`config.mk`:
```
export PLATFORM = ihp-sg13g2
export DESIGN_NAME = button_conditioner
export DESIGN_NICKNAME = d
export VERILOG_FILES = /design/src/rtl/code_pkg.sv /design/src/rtl/debounce_channel.sv /design/src/rtl/button_conditioner.sv
export SDC_FILE = /design/constraint.sdc
export NUM_CORES = 1
export LEC_CHECK = 0
export BUFFER_PORTS_ARGS = -buffer_cell sg13g2_buf_1
export CORE_AREA = 18 18 81 84
export DETAILED_ROUTE_END_ITERATION = 6
export DIE_AREA = 0 0 99 102
export PLACE_DENSITY = 0.73
export SYNTH_ARGS = -nofsm -noshare
export SYNTH_HDL_FRONTEND = slang
export SYNTH_SLANG_ARGS = --single-unit
```
`constraint.sdc`:
```
create_clock -name Clk -period 1.5 [get_ports Clk]
set_clock_uncertainty 0.05 [all_clocks]
set_input_delay 0.075 -clock Clk [delete_from_list [all_inputs] [get_ports Clk]]
set_output_delay 0.075 -clock Clk [all_outputs]
set_load 0.02 [all_outputs]
```
`src/rtl/code_pkg.sv`:
```
// Shared constants for the code-lock front end: channel indices and debounce default.
package code_pkg;

   // Bit positions in the {S,R,G,B} level vector; R/G/B match the detector's colour triplets.
   localparam int unsigned CH_S = 3;
   localparam int unsigned CH_R = 2;
   localparam int unsigned CH_G = 1;
   localparam int unsigned CH_B = 0;

   localparam int unsigned DEBOUNCE_CYCLES_DEFAULT = 4;

   // True when at least two of the three colour bits are set.
   function automatic logic chord_hit(input logic [2:0] hits);
      return (hits[0] & hits[1]) | (hits[0] & hits[2]) | (hits[1] & hits[2]);
   endfunction

endpackage

```
`src/rtl/debounce_channel.sv`:
```
// One button channel: 2-FF synchronizer, hold-time debouncer and registered press pulse.
module debounce_channel
   import code_pkg::*;
#(
   parameter int unsigned DEBOUNCE_CYCLES = DEBOUNCE_CYCLES_DEFAULT
) (
   input  logic clk_i,
   input  logic rst_i,
   input  logic raw_i,
   output logic level_o,
   output logic pulse_o,
   output logic pulse_next_o
);

   localparam int unsigned CNT_W = $clog2(DEBOUNCE_CYCLES + 1);
   localparam logic [CNT_W-1:0] CNT_LAST = CNT_W'(DEBOUNCE_CYCLES - 1);

   logic             sync1_q, sync2_q;
   logic             stable_q, stable_d;
   logic [CNT_W-1:0] cnt_q, cnt_d;
   logic             pulse_q, pulse_d;

   always_comb begin
      stable_d = stable_q;
      cnt_d    = cnt_q;
      pulse_d  = 1'b0;
      if (sync2_q == stable_q) begin
         cnt_d = '0;
      end else if (cnt_q == CNT_LAST) begin
         stable_d = sync2_q;
         cnt_d    = '0;
         pulse_d  = sync2_q;  // only a 0->1 acceptance is a press
      end else begin
         cnt_d = cnt_q + CNT_W'(1);
      end
   end

   always_ff @(posedge clk_i or posedge rst_i) begin
      if (rst_i) begin
         sync1_q  <= 1'b0;
         sync2_q  <= 1'b0;
         stable_q <= 1'b0;
         cnt_q    <= '0;
         pulse_q  <= 1'b0;
      end else begin
         sync1_q  <= raw_i;
         sync2_q  <= sync1_q;
         stable_q <= stable_d;
         cnt_q    <= cnt_d;
         pulse_q  <= pulse_d;
      end
   end

   assign level_o      = stable_q;
   assign pulse_o      = pulse_q;
   assign pulse_next_o = pulse_d;

endmodule

```
`src/rtl/button_conditioner.sv`:
```
// Conditions the four raw lock buttons into clean press pulses and flags chorded colours.
module button_conditioner
   import code_pkg::*;
#(
   parameter int unsigned DEBOUNCE_CYCLES = DEBOUNCE_CYCLES_DEFAULT
) (
   input  logic       Clk,
   input  logic       Rst,
   input  logic       SRaw,
   input  logic       RRaw,
   input  logic       GRaw,
   input  logic       BRaw,
   output logic       S,
   output logic       R,
   output logic       G,
   output logic       B,
   output logic [3:0] Level,
   output logic       ChordErr
);

   logic [3:0] raw_v;
   logic [3:0] level_v;
   logic [3:0] pulse_v;
   logic [3:0] pulse_next_v;
   logic       chord_q, chord_d;

   assign raw_v = {SRaw, RRaw, GRaw, BRaw};

   for (genvar i = 0; i < 4; i++) begin : g_ch
      debounce_channel #(
         .DEBOUNCE_CYCLES(DEBOUNCE_CYCLES)
      ) u_ch (
         .clk_i       (Clk),
         .rst_i       (Rst),
         .raw_i       (raw_v[i]),
         .level_o     (level_v[i]),
         .pulse_o     (pulse_v[i]),
         .pulse_next_o(pulse_next_v[i])
      );
   end

   // Start is deliberately excluded: Start plus one colour is a legal combination.
   always_comb begin
      chord_d = chord_hit({pulse_next_v[CH_R], pulse_next_v[CH_G], pulse_next_v[CH_B]});
   end

   always_ff @(posedge Clk or posedge Rst) begin
      if (Rst) begin
         chord_q <= 1'b0;
      end else begin
         chord_q <= chord_d;
      end
   end

   assign S        = pulse_v[CH_S];
   assign R        = pulse_v[CH_R];
   assign G        = pulse_v[CH_G];
   assign B        = pulse_v[CH_B];
   assign Level    = level_v;
   assign ChordErr = chord_q;

endmodule
```
`ihp-sg13g2_excerpts/config.mk`:
```
# From ihp-sg13g2/config.mk (excerpt)
# A value set with ?= is a default, which the design's own settings replace.
export DONT_USE_CELLS += \
sg13g2_lgcp_1 \
sg13g2_sighold \
sg13g2_slgcp_1 \
sg13g2_dfrbp_2
export MIN_ROUTING_LAYER    ?= Metal2
export MAX_ROUTING_LAYER    ?= Metal5
```
`ihp-sg13g2_excerpts/tech.lef`:
```
# From ihp-sg13g2/lef/sg13g2_tech.lef (excerpt)
LAYER Metal2
  TYPE ROUTING ;
  DIRECTION VERTICAL ;
  PITCH 0.48 ;
  WIDTH 0.20 ;
END Metal2
LAYER Metal3
  TYPE ROUTING ;
  DIRECTION HORIZONTAL ;
  PITCH 0.42 ;
  WIDTH 0.20 ;
END Metal3
LAYER Metal4
  TYPE ROUTING ;
  DIRECTION VERTICAL ;
  PITCH 0.48 ;
  WIDTH 0.20 ;
END Metal4
LAYER Metal5
  TYPE ROUTING ;
  DIRECTION HORIZONTAL ;
  PITCH 0.42 ;
  WIDTH 0.20 ;
END Metal5
# From ihp-sg13g2/lef/sg13g2_stdcell.lef (excerpt)
SITE CoreSite
  CLASS CORE ;
  SIZE 0.48 BY 3.78 ;
END CoreSite
```
`ihp-sg13g2_excerpts/setRC.tcl`:
```
# From ihp-sg13g2/setRC.tcl (excerpt)
# Resistance in kohm and capacitance in pF, per um of wire. Final timing uses extracted values instead.
set_layer_rc -layer Metal2 -resistance 2.53519E-03 -capacitance 1.69121E-04
set_layer_rc -layer Metal3 -resistance 1.54329E-03 -capacitance 1.82832E-04
set_layer_rc -layer Metal4 -resistance 6.31424E-04 -capacitance 1.66454E-04
set_layer_rc -layer Metal5 -resistance 6.84051E-04 -capacitance 8.57431E-05
set_wire_rc -signal -resistance 2.07259E-03 -capacitance 1.73072E-04
set_wire_rc -clock -resistance 2.48603E-03 -capacitance 1.44812E-04
```
`ihp-sg13g2_excerpts/cells.lib`:
```
/* Parts of the Liberty data used for synthesis and timing (excerpt, values as in the source). It
   holds, for a selection of cell families, the type with the most total area after synthesis of run
   1. It also covers part of the worst setup path after synthesis of run 1. Delay tables are given
   for some arcs of that path, cut to the rows and columns near its slews and loads. Of an arc's
   conditions, only those that set its delay on the path are kept. Further tables are examples, with
   their first few index points only. Other cells, attributes and tables are omitted. */
/* ihp-sg13g2/lib/sg13g2_stdcell_typ_1p20V_25C.lib */
library (sg13g2_stdcell_typ_1p20V_25C) {
  delay_model : table_lookup;
  capacitive_load_unit (1,pf);
  leakage_power_unit : "1pW";
  time_unit : "1ns";
  voltage_unit : "1V";
  input_threshold_pct_fall : 50;
  input_threshold_pct_rise : 50;
  nom_temperature : 25;
  nom_voltage : 1.2;
  output_threshold_pct_fall : 50;
  output_threshold_pct_rise : 50;
  slew_lower_threshold_pct_fall : 20;
  slew_lower_threshold_pct_rise : 20;
  slew_upper_threshold_pct_fall : 80;
  slew_upper_threshold_pct_rise : 80;
  operating_conditions (sg13g2_stdcell_typ_1p20V_25C) {
    process : 1;
    temperature : 25;
    voltage : 1.2;
  }
  power_lut_template (POWER_7x7ds1) {
    variable_1 : input_transition_time;
    variable_2 : total_output_net_capacitance;
  }
  lu_table_template (TIMING_DELAY_7x7ds1) {
    variable_1 : input_net_transition;
    variable_2 : total_output_net_capacitance;
  }
  power_lut_template (passive_POWER_7x1ds1) {
    variable_1 : input_transition_time;
  }
  cell (sg13g2_dfrbpq_1) {
    area : 48.9888;
    cell_leakage_power : 510.516;
    pin (Q) {
      direction : "output";
      function : "IQ";
      max_capacitance : 0.3;
      timing () {
        related_pin : "CLK";
        timing_sense : non_unate;
        timing_type : rising_edge;
        cell_rise (TIMING_DELAY_7x7ds1) {
          index_1 ("0.0186, 0.0966, 0.174");
          index_2 ("0.001, 0.0234");
          values ( \
            "0.156312, 0.221556", \
            "0.193883, 0.259702", \
            "0.219552, 0.28525" \
          );
        }
      }
    }
    pin (CLK) {
      direction : "input";
      capacitance : 0.00276968;
      internal_power () {
        rise_power (passive_POWER_7x1ds1) {
          index_1 ("0.0186, 0.0966");
          values ( \
            "0.0110468, 0.0106605" \
          );
        }
      }
    }
    pin (D) {
      direction : "input";
      capacitance : 0.00141962;
    }
    pin (RESET_B) {
      direction : "input";
      capacitance : 0.00508666;
    }
    ff (IQ,IQN) {
      clear : "RESET_B'";
      clocked_on : "CLK";
      next_state : "D";
    }
  }
  cell (sg13g2_mux2_1) {
    area : 18.144;
    cell_leakage_power : 246.339;
    pin (X) {
      direction : "output";
      function : "(!S*A0)+(S*A1)";
      max_capacitance : 0.3;
      timing () {
        related_pin : "S";
        timing_sense : negative_unate;
        timing_type : combinational;
        when : "(A0 * !A1)";
        cell_fall (TIMING_DELAY_7x7ds1) {
          index_1 ("0.0186, 0.0966");
          index_2 ("0.001, 0.0234, 0.039");
          values ( \
            "0.138607, 0.204684, 0.240811", \
            "0.171992, 0.237997, 0.274246" \
          );
        }
      }
    }
    pin (A0) {
      direction : "input";
      capacitance : 0.00278055;
    }
    pin (A1) {
      direction : "input";
      capacitance : 0.00288461;
    }
    pin (S) {
      direction : "input";
      capacitance : 0.00505031;
    }
  }
  cell (sg13g2_nand2_1) {
    area : 7.2576;
    pin (Y) {
      direction : "output";
      function : "!(A*B)";
      max_capacitance : 0.3;
      timing () {
        related_pin : "B";
        timing_sense : negative_unate;
        timing_type : combinational;
        cell_fall (TIMING_DELAY_7x7ds1) {
          index_1 ("0.0186, 0.0966, 0.174");
          index_2 ("0.001, 0.0234, 0.039");
          values ( \
            "0.0350609, 0.128175, 0.191859", \
            "0.0596944, 0.16506, 0.229528", \
            "0.0739712, 0.196359, 0.264002" \
          );
        }
      }
    }
    pin (A) {
      direction : "input";
      capacitance : 0.00288593;
    }
    pin (B) {
      direction : "input";
      capacitance : 0.00297812;
    }
  }
  cell (sg13g2_nor2_1) {
    area : 7.2576;
    cell_leakage_power : 82.9235;
    pin (Y) {
      direction : "output";
      function : "!(A+B)";
      max_capacitance : 0.3;
      timing () {
        related_pin : "B";
        timing_sense : negative_unate;
        timing_type : combinational;
        cell_rise (TIMING_DELAY_7x7ds1) {
          index_1 ("0.0186, 0.0966, 0.174");
          index_2 ("0.001, 0.0234");
          values ( \
            "0.0354437, 0.167884", \
            "0.0583183, 0.203188", \
            "0.0706742, 0.236449" \
          );
        }
      }
      internal_power () {
        related_pin : "B";
        rise_power (POWER_7x7ds1) {
          index_1 ("0.0186, 0.0966");
          index_2 ("0.001, 0.0234");
          values ( \
            "0.00214703, 0.00254861", \
            "0.00206685, 0.00230515" \
          );
        }
      }
    }
    pin (A) {
      direction : "input";
      capacitance : 0.00304068;
    }
    pin (B) {
      direction : "input";
      capacitance : 0.00291906;
    }
  }
  cell (sg13g2_xnor2_1) {
    area : 14.5152;
    cell_leakage_power : 194.767;
    pin (Y) {
      direction : "output";
      function : "!(A^B)";
      max_capacitance : 0.3;
    }
    pin (A) {
      direction : "input";
      capacitance : 0.00562179;
    }
    pin (B) {
      direction : "input";
      capacitance : 0.00508831;
    }
  }
}
```
-- Use of the excerpt's cells after synthesis of run 1
- cells by type (cell type ; number ; area (um^2)):
    dfrbpq_1 ; 29 ; 1420.7
    nor2_1 ; 18 ; 130.6
    xnor2_1 ; 8 ; 116.1
    mux2_1 ; 4 ; 72.6
    nand2_1 ; 6 ; 43.5
    other types (7) ; 16 ; 166.9
    total ; 81 ; 1950.5

-- Cell delays on the worst setup path before layout of run 1
OpenSTA, ideal clock, no wires.
- kind: flip-flop to flip-flop
- clock arrival at the launching flip-flop: 0.0000 ns
- arc by arc (cell type ; timing arc ; edge in and out ; slew at the input (ns) ; output load (pF) ; cell delay (ns) ; arrival at the output (ns)):
    dfrbpq_1 ; CLK -> Q ; rise -> rise ; 0.0000 ; 0.0112 ; 0.1770 ; 0.1770
    nand2_1 ; B -> Y ; rise -> fall ; 0.0564 ; 0.0110 ; 0.0914 ; 0.2685
    nor2_1 ; B -> Y ; fall -> rise ; 0.0773 ; 0.0051 ; 0.0786 ; 0.3471
    mux2_1 ; S -> X ; rise -> fall ; 0.0708 ; 0.0014 ; 0.1622 ; 0.5093
- arrival: 0.5093 ns
- required time: 1.3281 ns
- slack: 0.8188 ns

==> results.sh, run 1 <==
export IMPL_ys_types=12
export IMPL_timing_rr_start="g_ch[2].u_ch.cnt_q[0]"
export IMPL_die_area_um2=10100
export IMPL_antenna_left=0
export IMPL_core_um2=4010
export IMPL_report_final_slew_viol_count=0
export IMPL_cts_tree="built"
export IMPL_cp_required_ps=1540
export IMPL_drc_errors=0
export IMPL_criticalPathCategory="flop to flop"
export IMPL_drt_first_pass_iters=4
export IMPL_num_io_pins=15
export IMPL_worstPathArrival_ps=810
export IMPL_portBuffers=14
export IMPL_rows=17
export IMPL_wl_per_cell_um=20.3
export IMPL_dp_hpwl_mm=1.63
export IMPL_synth_seq_area_share=0.728
export IMPL_cts_sinks=29
export IMPL_grtUsageTotal=0.0383
export IMPL_rrSetupSlack_ps=730
export IMPL_cts_buffers=9
export IMPL_finalHoldViolations=0
export IMPL_vias_per_cell=5.33
export IMPL_die_h_um=102
export IMPL_finish_utilization=0.552
export IMPL_drive_above_1_share=0.144
export IMPL_avgSynthCellArea_um2=24.1
export IMPL_initial_utilization=0.486
export IMPL_power_mw=1.90
export IMPL_start_kind="flop"
export IMPL_reg2reg_depth=4
export IMPL_place_inst=95
export IMPL_ctsHtreeMaxLevel=3
export IMPL_cts_setup_buffers=0
export IMPL_hold_ws_ps=44.0
export IMPL_slew_headroom=0.911
export IMPL_rsz0062_at_grt="no"
export IMPL_cp_end_kind="flop"
export IMPL_finalCriticalPeriod_ps=769
export IMPL_drt_iter0_drc=21
export IMPL_max_freq_mhz=1300
export IMPL_setup_viol=0
export IMPL_pre_cts_slack_ps=639
export IMPL_floorplan_tapcells=0
export IMPL_clock_path_buffers=2
export IMPL_clkTransAtPathRegs_ps=50
export IMPL_synth_ff_latch_count=29
export IMPL_wirelength_mm=2.26
export IMPL_synth_net_count=87
export IMPL_timing_rr_end="ChordErr"
export IMPL_tns_ps=0
export IMPL_cellPowerDensity_nw_per_um2=856
export IMPL_grt_pass1_vias=675
export IMPL_clock_latency_ps=210
export IMPL_maxCapViolations=0
export IMPL_status="complete, no violations"
export IMPL_grt_overflow=0
export IMPL_setup_ws_ps=731
export IMPL_netlist_instances=81
export IMPL_cts_root_buf="buf_2"
export IMPL_worstMarginPinSlew_ps=223
export IMPL_grt_first_pass_wirelength_mm=4.08
export IMPL_syn2layout_area_growth_pct=13.6
export IMPL_vdd_drop_max_v=0.00659
export IMPL_final_nets=116
export IMPL_stdcell_area_um2=2220
export IMPL_hold_path_class="input port to asynchronous set/reset pin"
export IMPL_crit_fanout=3
export IMPL_leakage_nw=125
export IMPL_antenna_found_initial=0
export IMPL_stdcell_count=111
export IMPL_gp_congestion=0.491
export IMPL_drv_fanout=0
export IMPL_dieWidth_um=99
export IMPL_num_antenna_cells=0
export IMPL_grt_max_degree=9
export IMPL_placed_cell_area_um2=2050
export IMPL_fin_crit_sh=0.513
export IMPL_yosys_warnings=1
export IMPL_netlist_area_um2=1950
export IMPL_via_count=592
## power breakdown
part           switching [mW]  internal [mW]
Combinational           0.140          0.126
Clock                   0.164          0.123
Sequential             0.0892           1.25
Total                   0.393           1.50
## routing by layer
| layer | vias up | routed length [um] | track usage |
|---|---|---|---|
| Metal5 | - | 0 | 0 |
| Metal4 | 0 | 28 | 0 |
| Metal3 | 2 | 987 | 0.0572 |
| Metal2 | 257 | 1240 | 0.100 |
| Metal1 | 333 | - | - |
## critical path, cell delays in order, from the launching register on
cell and delay [ps]:
dfrbpq_1 230, nand2_2 80, nor4_2 130, a21oi_1 100
nor2_1 60
## registers in the layout, indices dropped and copies added (netlist names)
signal             cells
g_ch.u_ch.level_o      4
g_ch.u_ch.cnt_q       12
g_ch.u_ch.sync1_q      4
g_ch.u_ch.pulse_o      4
ChordErr               1
g_ch.u_ch.sync2_q      4
## layout by cell type, fill, tap and decap left out
cell type	synthesis	routed
a21oi_1	1	1
buf_1	4	18
buf_2	0	9
dfrbpq_1	29	29
dlygate4sd3_1	0	4
inv_1	3	6
inv_2	2	2
mux2_1	4	4
nand2_1	6	6
nand2_2	2	2
nor2_1	18	18
nor4_1	1	1
nor4_2	3	3
xnor2_1	8	8
## cell usage after synthesis
| library cell | instances | area (um^2) |
|---|---|---|
| dfrbpq_1 | 29 | 1420 |
| nor2_1 | 18 | 131 |
| mux2_1 | 4 | 72.6 |
| nor4_1 | 1 | 10.9 |
| nand2_1 | 6 | 43.5 |
| inv_2 | 2 | 14.5 |
| a21oi_1 | 1 | 9.07 |
| nor4_2 | 3 | 65.3 |
| nand2_2 | 2 | 21.8 |
| xnor2_1 | 8 | 116 |
| buf_1 | 4 | 29.0 |
| inv_1 | 3 | 16.3 |
## logic make-up after synthesis
kind of cell              count (synthesis)  share of synthesized area
muxes                                     4                     0.0372
AOI/OAI and AO/OA                         1                    0.00465
buffers and inverters                     9                     0.0307
xor gates and xnor gates                  8                     0.0595
DFF                                      29                      0.728
and+or+nand+nor                          30                      0.140
## layout make-up
type                            count  area (um^2)
Fill cell                         206         1790
Multi-Input combinational cell     43          470
Clock inverter                      3         16.3
Clock buffer                        9         81.6
Inverter                            5         30.8
Sequential cell                    29         1420
Timing Repair Buffer               22          196
## how the worst max path moves through the flow
stage	end	slack, ps	from	cells after the start
after floorplan	ChordErr	670	Rst	1
after detailed placement	g_ch[3].u_ch.sync1_q	640	Rst	4
after global placement	g_ch[3].u_ch.cnt_q[1]	680	Rst	4
after CTS	ChordErr	730	g_ch[2].u_ch.cnt_q[0]	4
after global routing	ChordErr	660	g_ch[2].u_ch.cnt_q[0]	4
final	ChordErr	730	g_ch[2].u_ch.cnt_q[0]	4
## what timing repair did
item,CTS,global route
endpoints found under the hold margin,4,0
hold buffers,4,0
resized for setup,0,0
setup endpoints to repair,0,0
Note: power is estimated with default switching activity, not from simulation.
==> inputs of run 2 (changes only) <==
clock period = 0.8 ns   (was 1.5 ns; I/O delays follow)
==> run 2 against run 1 <==
Against the previous run: maximum frequency hardly changed; global-route usage decreased by 0.18 points; sequential share of layout area shrank 1.2 points; first-iteration DRC count shrank 62%; worst hold slack improved by 23 ps; core utilization up 1.3 points; final area rose by 2.3%; setup slack got worse by 700 ps; critical path type unchanged.
==> results.sh, run 2 (synthesis results as in run 1) <==
export IMPL_setup_viol=0
export IMPL_drc_errors=0
export IMPL_final_nets=119
export IMPL_drive_above_1_share=0.202
export IMPL_start_kind="flop"
export IMPL_cellPowerDensity_nw_per_um2=1580
export IMPL_syn2layout_area_growth_pct=16.2
export IMPL_path_cells="nand2_2 -> nor4_2 -> a21oi_1 -> nor2_1"
export IMPL_top_register="g_ch.u_ch.cnt_q"
export IMPL_finalHoldViolations=0
export IMPL_maxCapViolations=0
export IMPL_grt_pass1_vias=678
export IMPL_gp_congestion=0.490
export IMPL_rows=17
export IMPL_cp_required_ps=850
export IMPL_pre_cts_slack_ps=64.6
export IMPL_cp_end_kind="flop"
export IMPL_dieWidth_um=99
export IMPL_slowest_delay_ps=200
export IMPL_dp_hpwl_mm=1.57
export IMPL_cts_buffers=9
export IMPL_drt_first_pass_iters=4
export IMPL_wirelength_mm=2.22
export IMPL_wl_per_cell_um=19.4
export IMPL_initial_utilization=0.486
export IMPL_clock_latency_ps=220
export IMPL_slew_headroom=0.928
export IMPL_finalCriticalPeriod_ps=769
export IMPL_drt_iter0_drc=8
export IMPL_drv_fanout=0
export IMPL_place_inst=95
export IMPL_antenna_left=0
export IMPL_criticalPathCategory="flop to flop"
export IMPL_cts_sinks=29
export IMPL_fin_crit_sh=0.961
export IMPL_power_mw=3.57
export IMPL_worstPathArrival_ps=820
export IMPL_final_common_cell="dfrbpq_1"
export IMPL_grt_overflow=0
export IMPL_leakage_nw=118
export IMPL_core_um2=4010
export IMPL_num_io_pins=15
export IMPL_vias_per_cell=5.32
export IMPL_largest_register_ff_count=12
export IMPL_ctsHtreeMaxLevel=3
export IMPL_path_delay_family="simple AND/OR/NAND/NOR gates"
export IMPL_clkTransAtPathRegs_ps=50
export IMPL_grt_max_degree=9
export IMPL_cp_num_buf_inv=0
export IMPL_max_freq_mhz=1300
export IMPL_via_count=607
export IMPL_status="complete, no violations"
export IMPL_worstMarginPinSlew_ps=181
export IMPL_hold_path_class="input port to asynchronous set/reset pin"
export IMPL_layout_common_cells="26 x dfrbpq_1, 18 x nor2_1, 18 x buf_1"
export IMPL_cts_tree="built"
export IMPL_cts_root_buf="buf_2"
export IMPL_setup_ws_ps=31.0
export IMPL_portBuffers=14
export IMPL_timing_rr_start="g_ch[2].u_ch.cnt_q[0]"
export IMPL_die_h_um=102
export IMPL_report_final_slew_viol_count=0
export IMPL_rrSetupSlack_ps=30
export IMPL_stdcell_count=114
export IMPL_timing_rr_end="ChordErr"
export IMPL_grtUsageTotal=0.0365
export IMPL_crit_fanout=3
export IMPL_die_area_um2=10100
export IMPL_clock_path_buffers=2
export IMPL_crit_path_top_delay_cell="dfrbpq_2"
export IMPL_num_antenna_cells=0
export IMPL_grt_first_pass_wirelength_mm=3.81
export IMPL_antenna_found_initial=0
export IMPL_vdd_drop_max_v=0.00549
export IMPL_reg2reg_depth=4
export IMPL_floorplan_tapcells=0
run 2: changes by cell type in the layout (fill, tap and decap cells not counted), sizes merged:
cell	change
buf	+3
run 2: through the flow:
step	setup TNS (ps)	area [um^2]	hold WS (ps)	utilization
after detailed placement	0	2070	74.1	0.517
after global routing	-14.6	2270	60.0	0.565
after floorplan	0	1950	22.2	-
after CTS	0	2240	61.9	0.557
final	0	2270	66.9	0.565
after global placement	0	2070	74.2	0.517
run 2: layer usage:
layer | track usage | up-vias | routed length, um
Metal4 | 0 | 0 | 2
Metal5 | 0 | - | 0
Metal3 | 0.0528 | 2 | 938
Metal2 | 0.0978 | 266 | 1280
Metal1 | - | 339 | -
run 2: area by class of cell:
type,instances,area [um^2]
flip-flops and latches,29,1430
inverters,5,30.8
clock buffers,9,81.6
repair buffers,25,238
multi-input cells,43,474
fillers,222,1740
clock inverters,3,16.3
run 2: tightest hold or removal path, stage by stage:
cell	delay, ps
buf_1	50
inv_1	50
buf_8	90
run 2: report_power, final:
| part | internal, mW | switching, mW |
|---|---|---|
| Combinational | 0.252 | 0.256 |
| Sequential | 2.36 | 0.163 |
| Clock | 0.231 | 0.309 |
| Total | 2.84 | 0.728 |
run 2: how the worst max path moves through the flow:
stage	from	end	slack, ps	depth (start not counted)
2_1_floorplan	Rst	ChordErr	2	1
3_3_place_gp	g_ch[2].u_ch.sync2_q	ChordErr	70	4
3_5_place_dp	g_ch[0].u_ch.cnt_q[0]	ChordErr	60	4
4_1_cts	g_ch[0].u_ch.cnt_q[0]	ChordErr	40	4
5_1_grt	g_ch[2].u_ch.cnt_q[1]	ChordErr	-10	4
6_report	g_ch[2].u_ch.cnt_q[0]	ChordErr	30	4
run 2: timing repair:
item                       CTS  global route
hold buffers                 4             0
setup endpoints to repair    0             1
setup buffers                0             3
hold endpoints to repair     4             0
gates resized for setup      0             4
